[config.mk]
export PLATFORM = ihp-sg13g2
export DESIGN_NAME = pc_redirect_unit_flat
export DESIGN_NICKNAME = d
export VERILOG_FILES = /design/src/rtl/pc_ctrl_pkg.sv /design/src/rtl/pc_redirect_unit_if.sv /design/src/rtl/pc_redirect_unit_sat_counter16.sv /design/src/rtl/pc_redirect_unit.sv /design/src/flat_wrapper.sv
export SDC_FILE = /design/constraint.sdc
export NUM_CORES = 1
export LEC_CHECK = 0
export ABC_AREA = 1
export BUFFER_PORTS_ARGS = -buffer_cell sg13g2_buf_4
export CELL_PAD_IN_SITES_DETAIL_PLACEMENT = 0
export CELL_PAD_IN_SITES_GLOBAL_PLACEMENT = 1
export CORE_MARGIN = 20
export CORE_UTILIZATION = 38
export CTS_BUF_LIST = sg13g2_buf_8
export DETAILED_ROUTE_END_ITERATION = 8
export GPL_ROUTABILITY_DRIVEN = 0
export GPL_TIMING_DRIVEN = 0
export PLACE_DENSITY_LB_ADDON = 0.1
export SLEW_MARGIN = 20
export SYNTH_ARGS = -nofsm -noshare
export SYNTH_HDL_FRONTEND = slang
export SYNTH_HIERARCHICAL = 1
export SYNTH_SLANG_ARGS = --single-unit
export TNS_END_PERCENT = 30
[constraint.sdc]
create_clock -name clk -period 4.9 [get_ports clk]
set_input_delay 0.98 -clock clk [delete_from_list [all_inputs] [get_ports clk]]
set_output_delay 0.98 -clock clk [all_outputs]
set_load 0.02 [all_outputs]
[src/rtl/pc_ctrl_pkg.sv]
// Shared types and constants for the PC redirect / fetch-control stage.
// Contents: FSM state enum, PC increment, default reset PC, alignment helper.
package pc_ctrl_pkg;

  localparam int unsigned XLEN  = 32;
  localparam int unsigned CNT_W = 16;

  localparam logic [XLEN-1:0] PC_INC           = 32'd4;
  localparam logic [XLEN-1:0] DEFAULT_RESET_PC = 32'h0000_0000;

  typedef enum logic [1:0] {
    PC_RUN   = 2'd0,
    PC_FLUSH = 2'd1,
    PC_HALT  = 2'd2
  } pc_state_e;

  // A fetch target is legal only when it is word aligned.
  function automatic logic is_misaligned(input logic [XLEN-1:0] addr);
    return addr[1:0] != 2'b00;
  endfunction

endpackage : pc_ctrl_pkg

[src/rtl/pc_redirect_unit_if.sv]
// Fetch-control bundle between EX/hazard logic (master) and pc_redirect_unit (slave).
// master: drives stall, branch/jump requests, halt_req, resume; observes pc and status.
// slave : the redirect unit itself.
// Optional PC_REDIRECT_STATS_EN adds redirect_cnt / stall_cnt.
interface pc_redirect_unit_if;
  import pc_ctrl_pkg::*;

  logic            stall;
  logic            branch_taken;
  logic [XLEN-1:0] branch_target;
  logic            jump;
  logic [XLEN-1:0] jump_target;
  logic            halt_req;
  logic            resume;

  logic [XLEN-1:0] pc;
  logic [XLEN-1:0] pc_plus4;
  logic            fetch_valid;
  logic            flush_if_id;
  logic            flush_id_ex;
  logic            halted;
  logic            misalign;
`ifdef PC_REDIRECT_STATS_EN
  logic [CNT_W-1:0] redirect_cnt;
  logic [CNT_W-1:0] stall_cnt;
`endif

  modport master (
    output stall, branch_taken, branch_target, jump, jump_target, halt_req, resume,
    input  pc, pc_plus4, fetch_valid, flush_if_id, flush_id_ex, halted, misalign
`ifdef PC_REDIRECT_STATS_EN
    , input redirect_cnt, stall_cnt
`endif
  );

  modport slave (
    input  stall, branch_taken, branch_target, jump, jump_target, halt_req, resume,
    output pc, pc_plus4, fetch_valid, flush_if_id, flush_id_ex, halted, misalign
`ifdef PC_REDIRECT_STATS_EN
    , output redirect_cnt, stall_cnt
`endif
  );

endinterface : pc_redirect_unit_if

[src/rtl/pc_redirect_unit_sat_counter16.sv]
// 16-bit enable counter that saturates at all-ones.
// Ports: clk, rst_n (async active-low), en_i (count enable), cnt_o (count).
module sat_counter16
  import pc_ctrl_pkg::*;
(
  input  logic             clk,
  input  logic             rst_n,
  input  logic             en_i,
  output logic [CNT_W-1:0] cnt_o
);

  logic [CNT_W-1:0] cnt_q;
  logic [CNT_W-1:0] cnt_d;

  // Hold at the ceiling instead of wrapping.
  always_comb begin
    cnt_d = cnt_q;
    if (en_i && (cnt_q != {CNT_W{1'b1}})) begin
      cnt_d = cnt_q + CNT_W'(1);
    end
  end

  always_ff @(posedge clk or negedge rst_n) begin
    if (!rst_n) begin
      cnt_q <= '0;
    end else begin
      cnt_q <= cnt_d;
    end
  end

  assign cnt_o = cnt_q;

endmodule : sat_counter16

[src/rtl/pc_redirect_unit.sv]
// PC select / fetch-control stage downstream of the branch unit.
// Ports: clk, rst_n (async active-low), bus (pc_redirect_unit_if.slave):
//   in : stall, branch_taken, branch_target, jump, jump_target, halt_req, resume
//   out: pc, pc_plus4, fetch_valid, flush_if_id, flush_id_ex, halted, misalign
// Macro PC_REDIRECT_STATS_EN adds saturating redirect_cnt / stall_cnt outputs.
module pc_redirect_unit
  import pc_ctrl_pkg::*;
#(
  parameter logic [XLEN-1:0] RESET_PC = DEFAULT_RESET_PC
) (
  input  logic          clk,
  input  logic          rst_n,
  pc_redirect_unit_if.slave bus
);

  pc_state_e       state_q, state_d;
  logic [XLEN-1:0] pc_q, pc_d;
  logic            misalign_q, misalign_d;
  logic            fetch_valid_q, fetch_valid_d;

  logic [XLEN-1:0] pc_plus4_c;
  logic [XLEN-1:0] target_c;
  logic            redirect_req_c;
  logic            flush_c;
  logic            redirect_acc_c;
  logic            stall_hold_c;

  assign pc_plus4_c     = pc_q + PC_INC;
  assign redirect_req_c = bus.jump | bus.branch_taken;
  // jump wins over a simultaneous taken branch
  assign target_c       = bus.jump ? bus.jump_target : bus.branch_target;

  // Next-state, next-PC and strobe generation.
  always_comb begin
    state_d        = state_q;
    pc_d           = pc_q;
    misalign_d     = misalign_q;
    flush_c        = 1'b0;
    redirect_acc_c = 1'b0;
    stall_hold_c   = 1'b0;

    unique case (state_q)
      PC_RUN: begin
        if (redirect_req_c) begin
          flush_c        = 1'b1;
          redirect_acc_c = 1'b1;
          if (is_misaligned(target_c)) begin
            // bad target: park in HALT without loading it
            misalign_d = 1'b1;
            state_d    = PC_HALT;
          end else begin
            pc_d    = target_c;
            state_d = PC_FLUSH;
          end
        end else if (bus.halt_req) begin
          state_d = PC_HALT;
        end else if (bus.stall) begin
          stall_hold_c = 1'b1;
        end else begin
          pc_d = pc_plus4_c;
        end
      end
      PC_FLUSH: begin
        // EX holds a bubble here, so its requests are not acted on
        if (!bus.stall) begin
          pc_d = pc_plus4_c;
        end
        state_d = PC_RUN;
      end
      PC_HALT: begin
        if (bus.resume) begin
          state_d = PC_RUN;
        end
      end
      default: begin
        state_d = PC_RUN;
      end
    endcase

    fetch_valid_d = (state_d != PC_HALT);
  end

  // State and PC registers.
  always_ff @(posedge clk or negedge rst_n) begin
    if (!rst_n) begin
      state_q       <= PC_RUN;
      pc_q          <= RESET_PC;
      misalign_q    <= 1'b0;
      fetch_valid_q <= 1'b0;
    end else begin
      state_q       <= state_d;
      pc_q          <= pc_d;
      misalign_q    <= misalign_d;
      fetch_valid_q <= fetch_valid_d;
    end
  end

  assign bus.pc          = pc_q;
  assign bus.pc_plus4    = pc_plus4_c;
  assign bus.fetch_valid = fetch_valid_q;
  assign bus.flush_if_id = flush_c;
  assign bus.flush_id_ex = flush_c;
  assign bus.halted      = (state_q == PC_HALT);
  assign bus.misalign    = misalign_q;

`ifdef PC_REDIRECT_STATS_EN
  sat_counter16 u_redirect_cnt (
    .clk   (clk),
    .rst_n (rst_n),
    .en_i  (redirect_acc_c),
    .cnt_o (bus.redirect_cnt)
  );

  sat_counter16 u_stall_cnt (
    .clk   (clk),
    .rst_n (rst_n),
    .en_i  (stall_hold_c),
    .cnt_o (bus.stall_cnt)
  );
`else
  logic unused_stats_c;
  assign unused_stats_c = redirect_acc_c ^ stall_hold_c;
`endif

endmodule : pc_redirect_unit

[src/flat_wrapper.sv]
// flat-port wrapper written by rule: the top's interface ports become plain ports
module pc_redirect_unit_flat import pc_ctrl_pkg::*;
#(
  parameter logic [XLEN-1:0] RESET_PC = DEFAULT_RESET_PC
)
  (clk, rst_n, bus_stall, bus_branch_taken, bus_branch_target, bus_jump, bus_jump_target, bus_halt_req, bus_resume, bus_pc, bus_pc_plus4, bus_fetch_valid, bus_flush_if_id, bus_flush_id_ex, bus_halted, bus_misalign);
  pc_redirect_unit_if bus_i ();
  input  logic clk;
  input  logic rst_n;
  input wire logic [$bits(bus_i.stall)-1:0] bus_stall;
  input wire logic [$bits(bus_i.branch_taken)-1:0] bus_branch_taken;
  input wire logic [$bits(bus_i.branch_target)-1:0] bus_branch_target;
  input wire logic [$bits(bus_i.jump)-1:0] bus_jump;
  input wire logic [$bits(bus_i.jump_target)-1:0] bus_jump_target;
  input wire logic [$bits(bus_i.halt_req)-1:0] bus_halt_req;
  input wire logic [$bits(bus_i.resume)-1:0] bus_resume;
  output wire logic [$bits(bus_i.pc)-1:0] bus_pc;
  output wire logic [$bits(bus_i.pc_plus4)-1:0] bus_pc_plus4;
  output wire logic [$bits(bus_i.fetch_valid)-1:0] bus_fetch_valid;
  output wire logic [$bits(bus_i.flush_if_id)-1:0] bus_flush_if_id;
  output wire logic [$bits(bus_i.flush_id_ex)-1:0] bus_flush_id_ex;
  output wire logic [$bits(bus_i.halted)-1:0] bus_halted;
  output wire logic [$bits(bus_i.misalign)-1:0] bus_misalign;
  assign bus_i.stall = bus_stall;
  assign bus_i.branch_taken = bus_branch_taken;
  assign bus_i.branch_target = bus_branch_target;
  assign bus_i.jump = bus_jump;
  assign bus_i.jump_target = bus_jump_target;
  assign bus_i.halt_req = bus_halt_req;
  assign bus_i.resume = bus_resume;
  assign bus_pc = bus_i.pc;
  assign bus_pc_plus4 = bus_i.pc_plus4;
  assign bus_fetch_valid = bus_i.fetch_valid;
  assign bus_flush_if_id = bus_i.flush_if_id;
  assign bus_flush_id_ex = bus_i.flush_id_ex;
  assign bus_halted = bus_i.halted;
  assign bus_misalign = bus_i.misalign;
  pc_redirect_unit #(.RESET_PC(RESET_PC)) u_core (.clk(clk), .rst_n(rst_n), .bus(bus_i));
endmodule
==> impl_table.tex, run 1 <==
\begin{tabular}{lr}
\hline
Metric & Value \\
\hline
\multicolumn{2}{l}{\textbf{STA}} \\
Pins over their fanout limit & 0 \\
Post-route fraction of the period consumed by the critical path & $\sim$84\% \\
Setup repair after global routing missed its margin & false \\
Slew headroom & a little over four fifths \\
Achievable clock frequency & around 240 MHz \\
Post-route setup TNS & 0 ps \\
Hold violation count in the final report & 0 \\
Final setup skew & 4.09 ps \\
Final slew viol count & 0 \\
Final critical delay including setup and external delays & about 4100 ps \\
Worst slew pin tran & 380 ps \\
Final Setup Violations & 0 \\
\multicolumn{2}{l}{\textbf{Floorplanning}} \\
Vert. Die Dim & around 150 µm \\
I/O pin count & 140 \\
Starting utilization of the core area & between 30\% and 40\% \\
Number of core rows & 28 \\
Area of the die & roughly 0.022 mm² \\
Die span in x & 149 µm \\
Number of well taps & 0 \\
Placeable core region & $\sim$0.011 mm² \\
\multicolumn{2}{l}{\textbf{Global route}} \\
Global-route wire length before repair & approximately 22000 µm \\
Via count of the first global-routing pass & a little over 3000 \\
GRT Util Overall & under 10\% \\
Antenna violations before repair & 0 \\
Overflow after GRT & 0 \\
Largest net degree at the start of global routing & 9 \\
\multicolumn{2}{l}{\textbf{Status}} \\
Outcome & completed \\
\multicolumn{2}{l}{\textbf{CTS}} \\
Total CTS buffers & 9 \\
Resized Gates After CTS & 0 \\
Clock tree from TritonCTS & built \\
Number of buffers inserted by hold repair at cts & 0 \\
Clk slew on worst S/H paths & approximately 30 ps \\
Sinks on Clock Net & 36 \\
Clock tree buffer depth & 2 \\
Clock insertion delay at the later pin of the skew report & 170 ps \\
Root buffer cell & sg13g2\_buf\_8 \\
Maximum level of the CTS H-tree & 3 \\
Setup bufs post-CTS & 0 \\
\multicolumn{2}{l}{\textbf{Synth}} \\
Post-synth net total & roughly 400 \\
Gate count after technology mapping & 330 \\
Synth area leader & sg13g2\_dfrbpq\_1 \\
Mapped cell area & about 0.0045 mm² \\
Proportion of netlist area held by the largest area contributor & 39.3\% \\
Syn. warnings & 4 \\
Main area contributors after synthesis & sg13g2\_dfrbpq\_1, sg13g2\_o21ai\_1, sg13g2\_nand2\_1 \\
Number of distinct standard cells referenced by the synthesized netlist & 24 \\
Number of flip-flops and latches in the synthesized netlist & 36 \\
Proportion of synthesized chip area in sequential cells & 39.3\% \\
Average instance area after synthesis & approximately 14 µm² \\
\multicolumn{2}{l}{\textbf{Worst setup path}} \\
Reg2reg path depth & 14 \\
Top fanout value on the critical path & 5 \\
Sort of element at the end of the critical path & output pin \\
Endpoint of the worst register-to-register path & u\_core/bus.pc[31] \\
Reg2reg setup slack & between 1500 and 2000 ps \\
Required time of the critical path & 3920 ps \\
Critical setup path kind & flop to output pin \\
CP Launch Type & flop \\
Arrival time at the worst endpoint & about 3200 ps \\
Beginning of the worst register-to-register path & u\_core/bus.pc[3] \\
\multicolumn{2}{l}{\textbf{Finish}} \\
Ratio of cells with drive above 1 in the final layout & 31.2\% \\
Area added between synthesis and finish & 53.6\% \\
Fin nets & 573 \\
Number of diodes & 0 \\
\multicolumn{2}{l}{\textbf{Detailed routing}} \\
Antenna Violating Nets Remaining & 0 \\
DRC violation count after routing & 0 \\
Detailed Routing Iterations Pass 1 & 4 \\
DR vias & between 2000 and 3000 \\
Final routed wirelength across all metal layers & between 10000 and 15000 µm \\
Via density per instance & approximately 5.7 \\
Wire per inst & roughly 29 µm \\
1st-iter DRT viols & 144 \\
\multicolumn{2}{l}{\textbf{Power and ir drop}} \\
Final Power & roughly 1800 µW \\
Cell leakage power & approximately 0.34 µW \\
Worst ir drop on vdd & roughly 3400 µV \\
Power per cell area & around 250 mW/mm² \\
\multicolumn{2}{l}{\textbf{Min path}} \\
Worst min path class & flop to flop \\
Endpoint with the worst hold slack & u\_core/bus.pc[0] \\
Startpoint of the lowest-slack hold path & u\_core/bus.pc[0] \\
Number of cells traversed by the worst hold path & 1 \\
\multicolumn{2}{l}{\textbf{Placement}} \\
HPWL after detailed placement & $\sim$12000 µm \\
Number of buffers inserted by port buffering & approximately 140 \\
\multicolumn{2}{l}{\textbf{Flow run}} \\
Max-cap violations & 0 \\
\hline
\end{tabular}
==> per-layer routing <==
metal   vias up  routed length (µm)  global-route usage, %
Metal5        -                   0                      0
Metal4        0                 217                      0
Metal3       43                6670                   14.8
Metal2     1322                7550                   22.3
Metal1     1510                   -                      -
==> synth_stat cells (all sizes together) <==
library cell	count
nand3	9
buf	19
nor2b	7
and2	2
inv	39
xor2	2
nand2	51
nor2	16
a21oi	32
a22oi	9
xnor2	16
nand4	6
o21ai	46
mux2	6
nand2b	6
a221oi	18
or2	1
nor3	9
dfrbpq	36
==> kinds of logic after synthesis <==
group                  synth area share (%)
AO/OA/AOI/OAI                          23.8
buffers and inverters                  8.57
XOR/XNOR                               5.82
multiplexers                           2.43
AND/OR/NAND/NOR                        20.1
flip-flops                             39.3
==> how the worst max path moves through the flow <==
stage | startpoint | end | depth (start not counted) | slack, ps
2_1_floorplan | u_core/bus.pc[3] | bus_pc_plus4[30] | 11 | 1650
3_3_place_gp | u_core/bus.pc[3] | bus_pc_plus4[31] | 13 | 1110
3_5_place_dp | u_core/bus.pc[2] | bus_pc_plus4[31] | 13 | 1000
4_1_cts | u_core/bus.pc[3] | bus_pc_plus4[31] | 13 | 800
5_1_grt | u_core/bus.pc[2] | bus_pc_plus4[31] | 13 | 490
6_report | u_core/bus.pc[3] | bus_pc_plus4[30] | 12 | 760
==> state kept, by name (all words and copies together) (netlist names) <==
signal,cells
u_core/bus.fetch_valid,1
u_core/bus.misalign,1
u_core/bus.pc,32
u_core/state_q,2
==> area by class of cell <==
class	instances	area, µm²
inverters	39	212
repair buffers	161	2170
clock buffers	9	212
fillers	662	4590
plain buffers	19	172
clock inverters	4	21.8
flip-flops and latches	36	1760
multi-input cells	236	2340
==> report_power, final <==
part	internal, µW	switching [µW]
logic	397	472
registers	576	82.5
clock network	137	86.7
total	1110	641
==> through the flow <==
step	instance area [µm²]	utilization (%)	hold slack, ps	setup slack (ps)	cells
2_1_floorplan	4490	-	311	1650	330
3_3_place_gp	6490	56.5	278	1110	468
3_5_place_dp	6660	58.0	282	996	491
4_1_cts	6890	60.0	290	805	504
5_1_grt	6890	60.0	302	485	504
6_report	6890	60.0	287	761	504
==> placed cells by master (no fill, tap or decap) <==
cell,Yosys,final
sg13g2_a21oi_1,32,32
sg13g2_a221oi_1,18,18
sg13g2_a22oi_1,9,9
sg13g2_and2_1,2,2
sg13g2_buf_1,16,39
sg13g2_buf_2,1,1
sg13g2_buf_4,0,138
sg13g2_buf_8,2,11
sg13g2_dfrbpq_1,36,36
sg13g2_inv_1,39,43
sg13g2_mux2_1,6,6
sg13g2_nand2_1,50,50
sg13g2_nand2_2,1,1
sg13g2_nand2b_1,6,6
sg13g2_nand3_1,9,9
sg13g2_nand4_1,6,6
sg13g2_nor2_1,15,15
sg13g2_nor2_2,1,1
sg13g2_nor2b_1,7,7
sg13g2_nor3_1,4,4
sg13g2_nor3_2,5,5
sg13g2_o21ai_1,46,46
sg13g2_or2_1,1,1
sg13g2_xnor2_1,16,16
sg13g2_xor2_1,2,2
==> critical path: stages (launching register included) <==
cell,delay [ps]
sg13g2_dfrbpq_1,250
sg13g2_nand2_2,110
sg13g2_nor3_2,200
sg13g2_nand4_1,270
sg13g2_nor3_2,190
sg13g2_nand4_1,290
sg13g2_nor3_2,230
sg13g2_nand4_1,390
sg13g2_nor3_2,260
sg13g2_nand4_1,300
sg13g2_nor3_2,200
sg13g2_xor2_1,180
sg13g2_buf_4,140
Power figures use the tool's default switching activity.
==> inputs of run 2 (changes only) <==
- CORE_UTILIZATION: 38 -> 35
- clock period: 4.9 -> 4.3 ns (I/O delays scaled with it)
==> run 2 against run 1 <==
Against the previous run: clock skew shrank 0.60 ps; combinational power grew 14%; worst hold slack gained 4.9 ps; setup slack lost 400 ps; sequential power grew 14%; global-route usage shrank 0.29 points; core utilization shrank 4.3 points; register-to-register slack lost 520 ps.
==> impl_table.tex, run 2 (synthesized netlist as in run 1, its figures left out) <==
\begin{tabular}{lr}
\hline
Metric & Value \\
\hline
\multicolumn{2}{l}{\textbf{CTS}} \\
Clock tree from TritonCTS & built \\
Resized Gates After CTS & 0 (unchanged) \\
Maximum level of the CTS H-tree & 3 (unchanged) \\
Root buffer cell & sg13g2\_buf\_8 \\
Clock insertion delay at the later pin of the skew report & 170 ps (about the same) \\
Clk slew on worst S/H paths & 30 ps (about the same) \\
Clock tree buffer depth & 2 (unchanged) \\
Sinks on Clock Net & 36 (unchanged) \\
Total CTS buffers & 9 (unchanged) \\
Number of buffers inserted by hold repair at cts & 0 (unchanged) \\
Setup bufs post-CTS & 0 (unchanged) \\
\multicolumn{2}{l}{\textbf{Worst setup path}} \\
Arrival time at the worst endpoint & 3080 ps (-80 ps) \\
Critical setup path kind & flop to output pin \\
Sort of element at the end of the critical path & output pin \\
Required time of the critical path & 3440 ps (-480 ps) \\
Top fanout value on the critical path & 5 (unchanged) \\
CP Launch Type & flop \\
\multicolumn{2}{l}{\textbf{Placement}} \\
Number of buffers inserted by port buffering & 138 (unchanged) \\
HPWL after detailed placement & 12500 µm (+1.9\%) \\
Placed cell count & 491 (unchanged) \\
\multicolumn{2}{l}{\textbf{STA}} \\
Final critical delay including setup and external delays & approximately 4000 ps \\
Post-route fraction of the period consumed by the critical path & about nine tenths \\
Slew headroom & 85.8\% (+0.97 points) \\
Final Setup Violations & 0 (unchanged) \\
Worst slew pin tran & 356 ps (-24.4 ps) \\
Setup repair after global routing missed its margin & false \\
Achievable clock frequency & about 250 MHz \\
Final slew viol count & 0 (unchanged) \\
Hold violation count in the final report & 0 (unchanged) \\
Pins over their fanout limit & 0 (unchanged) \\
Final setup skew & 3.49 ps (-0.599 ps) \\
Post-route setup TNS & 0 ps (unchanged) \\
\multicolumn{2}{l}{\textbf{Status}} \\
Outcome & completed \\
\multicolumn{2}{l}{\textbf{Floorplanning}} \\
I/O pin count & 140 (unchanged) \\
Area of the die & 0.0235 mm² (+6.2\%) \\
Vert. Die Dim & 153 µm (+3.1\%) \\
Die span in x & 153 µm (+3.1\%) \\
Number of core rows & 29 (+3.6\%) \\
Starting utilization of the core area & 36.3\% (-2.8 points) \\
Number of well taps & 0 (unchanged) \\
Placeable core region & 0.0124 mm² (+7.7\%) \\
\multicolumn{2}{l}{\textbf{Detailed routing}} \\
Final routed wirelength across all metal layers & 15000 µm (+3.6\%) \\
Via density per instance & 5.65 (-0.90\%) \\
DR vias & 2849 (-0.90\%) \\
Detailed Routing Iterations Pass 1 & 4 (unchanged) \\
Antenna Violating Nets Remaining & 0 (unchanged) \\
DRC violation count after routing & 0 (unchanged) \\
1st-iter DRT viols & 113 (-22\%) \\
Wire per inst & 29.7 µm (+3.6\%) \\
\multicolumn{2}{l}{\textbf{Flow run}} \\
Max-cap violations & 0 (unchanged) \\
\multicolumn{2}{l}{\textbf{Global route}} \\
Layer with the highest usage & Metal2 \\
Via count of the first global-routing pass & 3057 (-1.4\%) \\
Metal2 capacity usage during global routing & 21.2\% (-1.1 points) \\
Antenna violations before repair & 0 (unchanged) \\
Metal3 track utilization from global routing & 14.5\% (-0.21 points) \\
GRT Util Overall & 8.76\% (-0.29 points) \\
Global-route track usage on Metal4 & 0\% (unchanged) \\
Global-route wire length before repair & 22600 µm (+3.1\%) \\
Largest net degree at the start of global routing & 9 (unchanged) \\
Overflow after GRT & 0 (unchanged) \\
\multicolumn{2}{l}{\textbf{Finish}} \\
Number of standard cells in the final layout excluding fillers & 504 (unchanged) \\
Ratio of cells with drive above 1 in the final layout & 31.2\% (unchanged) \\
Leading cell type in the layout, fill and taps excluded & sg13g2\_buf\_4 \\
Leading cell types in the layout, fill and taps excluded & sg13g2\_buf\_4, sg13g2\_nand2\_1, sg13g2\_o21ai\_1 \\
Fin nets & 573 (unchanged) \\
Area added between synthesis and finish & 53.6\% (unchanged) \\
Number of diodes & 0 (unchanged) \\
Max reg flops & 32 (unchanged) \\
\multicolumn{2}{l}{\textbf{Power and ir drop}} \\
Worst ir drop on vdd & 2510 µV (-27\%) \\
Cell leakage power & 0.390 µW (+15\%) \\
Power per cell area & 291 mW/mm² (+15\%) \\
\multicolumn{2}{l}{\textbf{Min path}} \\
Worst min path class & flop to flop \\
\hline
\end{tabular}
run 2: layout make-up:
class	count	area (µm²)
buffer	19	172
clock buffer	9	212
clock inverter	4	21.8
fill	731	5470
inverter	39	212
multi-input combinational	236	2340
sequential	36	1760
timing repair buffer	161	2170
run 2: per-layer routing:
| layer | part of all wire [%] | routed length [µm] |
|---|---|---|
| Metal5 | 0 | 0 |
| Metal4 | 1.2 | 179 |
| Metal3 | 46 | 6810 |
| Metal2 | 53 | 7970 |
run 2: through the flow:
step                      instance area, µm²  util [%]  setup slack [ps]  total power [µW]  hold slack (ps)
after CTS                               6890      55.7               391              2020              295
after floorplan                         4490         -              1170              1230              311
after global placement                  6490      52.5               656              1730              278
final                                   6890      55.7               361              2000              291
after detailed placement                6660      53.9               585              1760              286
after global routing                    6890      55.7               137              2130              303
run 2: path summary, 6_finish.rpt:
check,from,endpoint,slack [ps],depth (start not counted)
min in group asynchronous,rst_n,u_core/bus.pc[20],1030,2
setup reg to reg,u_core/bus.pc[3],u_core/bus.pc[30],1290,13
setup / recovery,u_core/bus.pc[3],bus_pc_plus4[30],360,12
max in group asynchronous,rst_n,u_core/bus.pc[0],2670,4
hold reg to reg,u_core/bus.pc[0],u_core/bus.pc[0],290,1
hold / removal,u_core/bus.pc[0],u_core/bus.pc[0],290,1
run 2: worst max-delay path, cell delays in order (launching register included):
cell and delay (ps):
sg13g2_dfrbpq_1 250, sg13g2_nand2_2 110, sg13g2_nor3_2 190, sg13g2_nand4_1 270, sg13g2_nor3_2 190, sg13g2_nand4_1 300, sg13g2_nor3_2 220, sg13g2_nand4_1 360
sg13g2_nor3_2 230, sg13g2_nand4_1 280, sg13g2_nor3_2 200, sg13g2_xor2_1 180, sg13g2_buf_4 140
run 2: power breakdown:
part / internal, µW / total [µW] / switching [µW]
Sequential: 656 / 751 / 94.7
Clock: 156 / 259 / 102
Combinational: 452 / 995 / 543
==> inputs of run 3 (changes only) <==
- CORE_MARGIN: 20 -> 25
- clock period: 4.3 -> 4.84 ns (I/O delays scaled with it)
==> run 3 against run 2 <==
Against the previous run: setup slack improved by 480 ps; first-iteration DRC count increased by 39%; global-route usage decreased by 0.96 points; flip-flop and latch count unchanged; final area unchanged; critical endpoint unchanged; power decreased by 11%; via count increased by 0.84%; critical path depth unchanged; wire length increased by 3.3%; combinational power decreased by 11%; die area increased by 13%; highest routed layer unchanged.
==> impl_table.tex, run 3 (synthesized netlist as in run 1, its figures left out) <==
\begin{tabular}{lr}
\hline
Metric & Value \\
\hline
\multicolumn{2}{l}{\textbf{Status}} \\
Outcome & completed \\
\multicolumn{2}{l}{\textbf{Finish}} \\
Number of diodes & 0 (unchanged) \\
Leading cell types in the layout, fill and taps excluded & sg13g2\_buf\_4, sg13g2\_nand2\_1, sg13g2\_o21ai\_1 \\
Ratio of cells with drive above 1 in the final layout & 31.2\% (unchanged) \\
Leading cell type in the layout, fill and taps excluded & sg13g2\_buf\_4 \\
Area added between synthesis and finish & 53.6\% (unchanged) \\
Max reg flops & 32 (unchanged) \\
Post-route design area & 0.00689 mm² (unchanged) \\
Fin nets & 573 (unchanged) \\
\multicolumn{2}{l}{\textbf{Floorplanning}} \\
Number of core rows & 29 (unchanged) \\
Vert. Die Dim & 163 µm (+6.5\%) \\
Die span in x & 163 µm (+6.5\%) \\
Starting utilization of the core area & 36.3\% (unchanged) \\
Number of well taps & 0 (unchanged) \\
I/O pin count & 140 (unchanged) \\
Area of the die & 0.0267 mm² (+13\%) \\
Placeable core region & 0.0124 mm² (unchanged) \\
\multicolumn{2}{l}{\textbf{Power and ir drop}} \\
Worst ir drop on vdd & 3860 µV (+54\%) \\
Combinational share of power & 49.8\% (+0.2 points) \\
Net Sw Power & 653 µW (-12\%) \\
Final Power & 1780 µW (-11\%) \\
Switching share of total power & 36.7\% (-0.18 points) \\
Power per cell area & 258 mW/mm² (-11\%) \\
Clk network pwr share & 12.6\% (-0.3 points) \\
Cell-internal power & 1120 µW (-11\%) \\
Sequential share of power & 37.5\% (about the same) \\
Cell leakage power & 0.391 µW (+0.20\%) \\
\multicolumn{2}{l}{\textbf{Global route}} \\
GRT Util Overall & 7.80\% (-0.96 points) \\
Overflow after GRT & 0 (unchanged) \\
Via count of the first global-routing pass & 3023 (-1.1\%) \\
Largest net degree at the start of global routing & 9 (unchanged) \\
Global-route wire length before repair & 22300 µm (-1.2\%) \\
Antenna violations before repair & 0 (unchanged) \\
\multicolumn{2}{l}{\textbf{STA}} \\
Post-route fraction of the period consumed by the critical path & slightly above 80\% \\
Worst slew pin tran & 348 ps (-7.75 ps) \\
Achievable clock frequency & around 250 MHz \\
Final setup skew & 1.34 ps (-2.15 ps) \\
Final Setup Violations & 0 (unchanged) \\
Final critical delay including setup and external delays & between 4000 and 5000 ps \\
Hold violation count in the final report & 0 (unchanged) \\
Post-route setup TNS & 0 ps (unchanged) \\
Pins over their fanout limit & 0 (unchanged) \\
Setup repair after global routing missed its margin & false \\
Final slew viol count & 0 (unchanged) \\
Slew headroom & 86.1\% (+0.31 points) \\
\multicolumn{2}{l}{\textbf{Worst setup path}} \\
Worst-path cell with the longest stage delay & sg13g2\_nand4\_1 \\
CP Launch Type & flop \\
Required time of the critical path & 3870 ps (+430 ps) \\
Cell chain of the critical path & nand2\_2 > nor3\_2 > nand4\_1 > nor3\_2 > nand4\_1 > nor3\_2 > nand4\_1 > nor3\_2 > nand4\_1 > nor3\_2 > xor2\_1 > buf\_4 \\
Arrival time at the worst endpoint & 3030 ps (-50 ps) \\
Top fanout value on the critical path & 5 (unchanged) \\
Critical setup path kind & flop to output pin \\
Endpoint of the worst register-to-register path & u\_core/bus.pc[31] \\
Most frequent CP cell & sg13g2\_nor3\_2 \\
Reg2reg setup slack & 1870 ps (+580 ps) \\
Sort of element at the end of the critical path & output pin \\
Beginning of the worst register-to-register path & u\_core/bus.pc[2] \\
CP max stage delay & 360 ps (about the same) \\
Reg2reg path depth & 15 (+2) \\
\multicolumn{2}{l}{\textbf{CTS}} \\
Clock insertion delay at the later pin of the skew report & 170 ps (about the same) \\
Maximum level of the CTS H-tree & 3 (unchanged) \\
Root buffer cell & sg13g2\_buf\_8 \\
Resized Gates After CTS & 0 (unchanged) \\
Clock tree buffer depth & 2 (unchanged) \\
Setup bufs post-CTS & 0 (unchanged) \\
Number of buffers inserted by hold repair at cts & 0 (unchanged) \\
Clock tree from TritonCTS & built \\
Total CTS buffers & 9 (unchanged) \\
Sinks on Clock Net & 36 (unchanged) \\
Clk slew on worst S/H paths & 30 ps (about the same) \\
\multicolumn{2}{l}{\textbf{Placement}} \\
Placed Area & 0.00666 mm² (unchanged) \\
Number of buffers inserted by port buffering & 138 (unchanged) \\
HPWL after detailed placement & 13200 µm (+5.3\%) \\
\multicolumn{2}{l}{\textbf{Min path}} \\
Worst min path class & flop to flop \\
Number of cells traversed by the worst hold path & 1 (unchanged) \\
Startpoint of the lowest-slack hold path & u\_core/bus.pc[0] \\
Endpoint with the worst hold slack & u\_core/bus.pc[0] \\
\multicolumn{2}{l}{\textbf{Detailed routing}} \\
Detailed Routing Iterations Pass 1 & 4 (unchanged) \\
1st-iter DRT viols & 157 (+39\%) \\
DR vias & 2873 (+0.84\%) \\
Final routed wirelength across all metal layers & 15400 µm (+3.3\%) \\
Wire per inst & 30.7 µm (+3.3\%) \\
Via density per instance & 5.70 (+0.84\%) \\
DRC violation count after routing & 0 (unchanged) \\
Antenna Violating Nets Remaining & 0 (unchanged) \\
\multicolumn{2}{l}{\textbf{Flow run}} \\
Max-cap violations & 0 (unchanged) \\
\hline
\end{tabular}
==> run 3: per-stage QoR <==
step / hold WS (ps) / utilization [%] / setup WS, ps / std cells
floorplan: 311 / - / 1600 / 330
global placement: 278 / 52.5 / 1090 / 468
detailed placement: 282 / 53.9 / 1030 / 491
CTS: 288 / 55.7 / 819 / 504
global route: 296 / 55.7 / 437 / 504
finish: 285 / 55.7 / 838 / 504
==> run 3: critical path: cells and delay by family, from the launching register on <==
family	cells	cell delay, ps
and+or+nand+nor	10	2300
xor gates and xnor gates	1	180
DFF	1	260
buffers and inverters	1	140
==> run 3: how the worst max path moves through the flow <==
stage                       endpoint  slack, ps        startpoint
floorplan           bus_pc_plus4[30]       1600  u_core/bus.pc[3]
global placement    bus_pc_plus4[31]       1090  u_core/bus.pc[3]
detailed placement  bus_pc_plus4[30]       1030  u_core/bus.pc[3]
CTS                 bus_pc_plus4[30]        820  u_core/bus.pc[2]
global route        bus_pc_plus4[30]        440  u_core/bus.pc[2]
finish              bus_pc_plus4[30]        840  u_core/bus.pc[2]
==> run 3: area by class of cell <==
type                            instances  area (µm²)
Buffer                                 19         172
Clock buffer                            9         212
Clock inverter                          4        21.8
Fill cell                             734        5470
Inverter                               39         212
Multi-Input combinational cell        236        2340
Sequential cell                        36        1760
Timing Repair Buffer                  161        2170
==> run 3: power by group through the flow <==
| stage | registers, µW | clock network [µW] | logic [µW] |
|---|---|---|---|
| 6_report | 667 | 224 | 885 |
| 5_1_grt | 681 | 243 | 968 |
| 4_1_cts | 667 | 229 | 902 |
| 3_5_place_dp | 670 | 0 | 899 |
| 3_3_place_gp | 668 | 0 | 877 |
| 2_1_floorplan | 718 | 0 | 372 |
==> run 3: metal layers <==
layer | track usage (%) | vias to the layer above | wire length [µm]
Metal3 | 13.6 | 36 | 7330
Metal5 | 0 | - | 0
Metal1 | - | 1517 | -
Metal2 | 18.1 | 1320 | 7990
Metal4 | 0 | 0 | 127
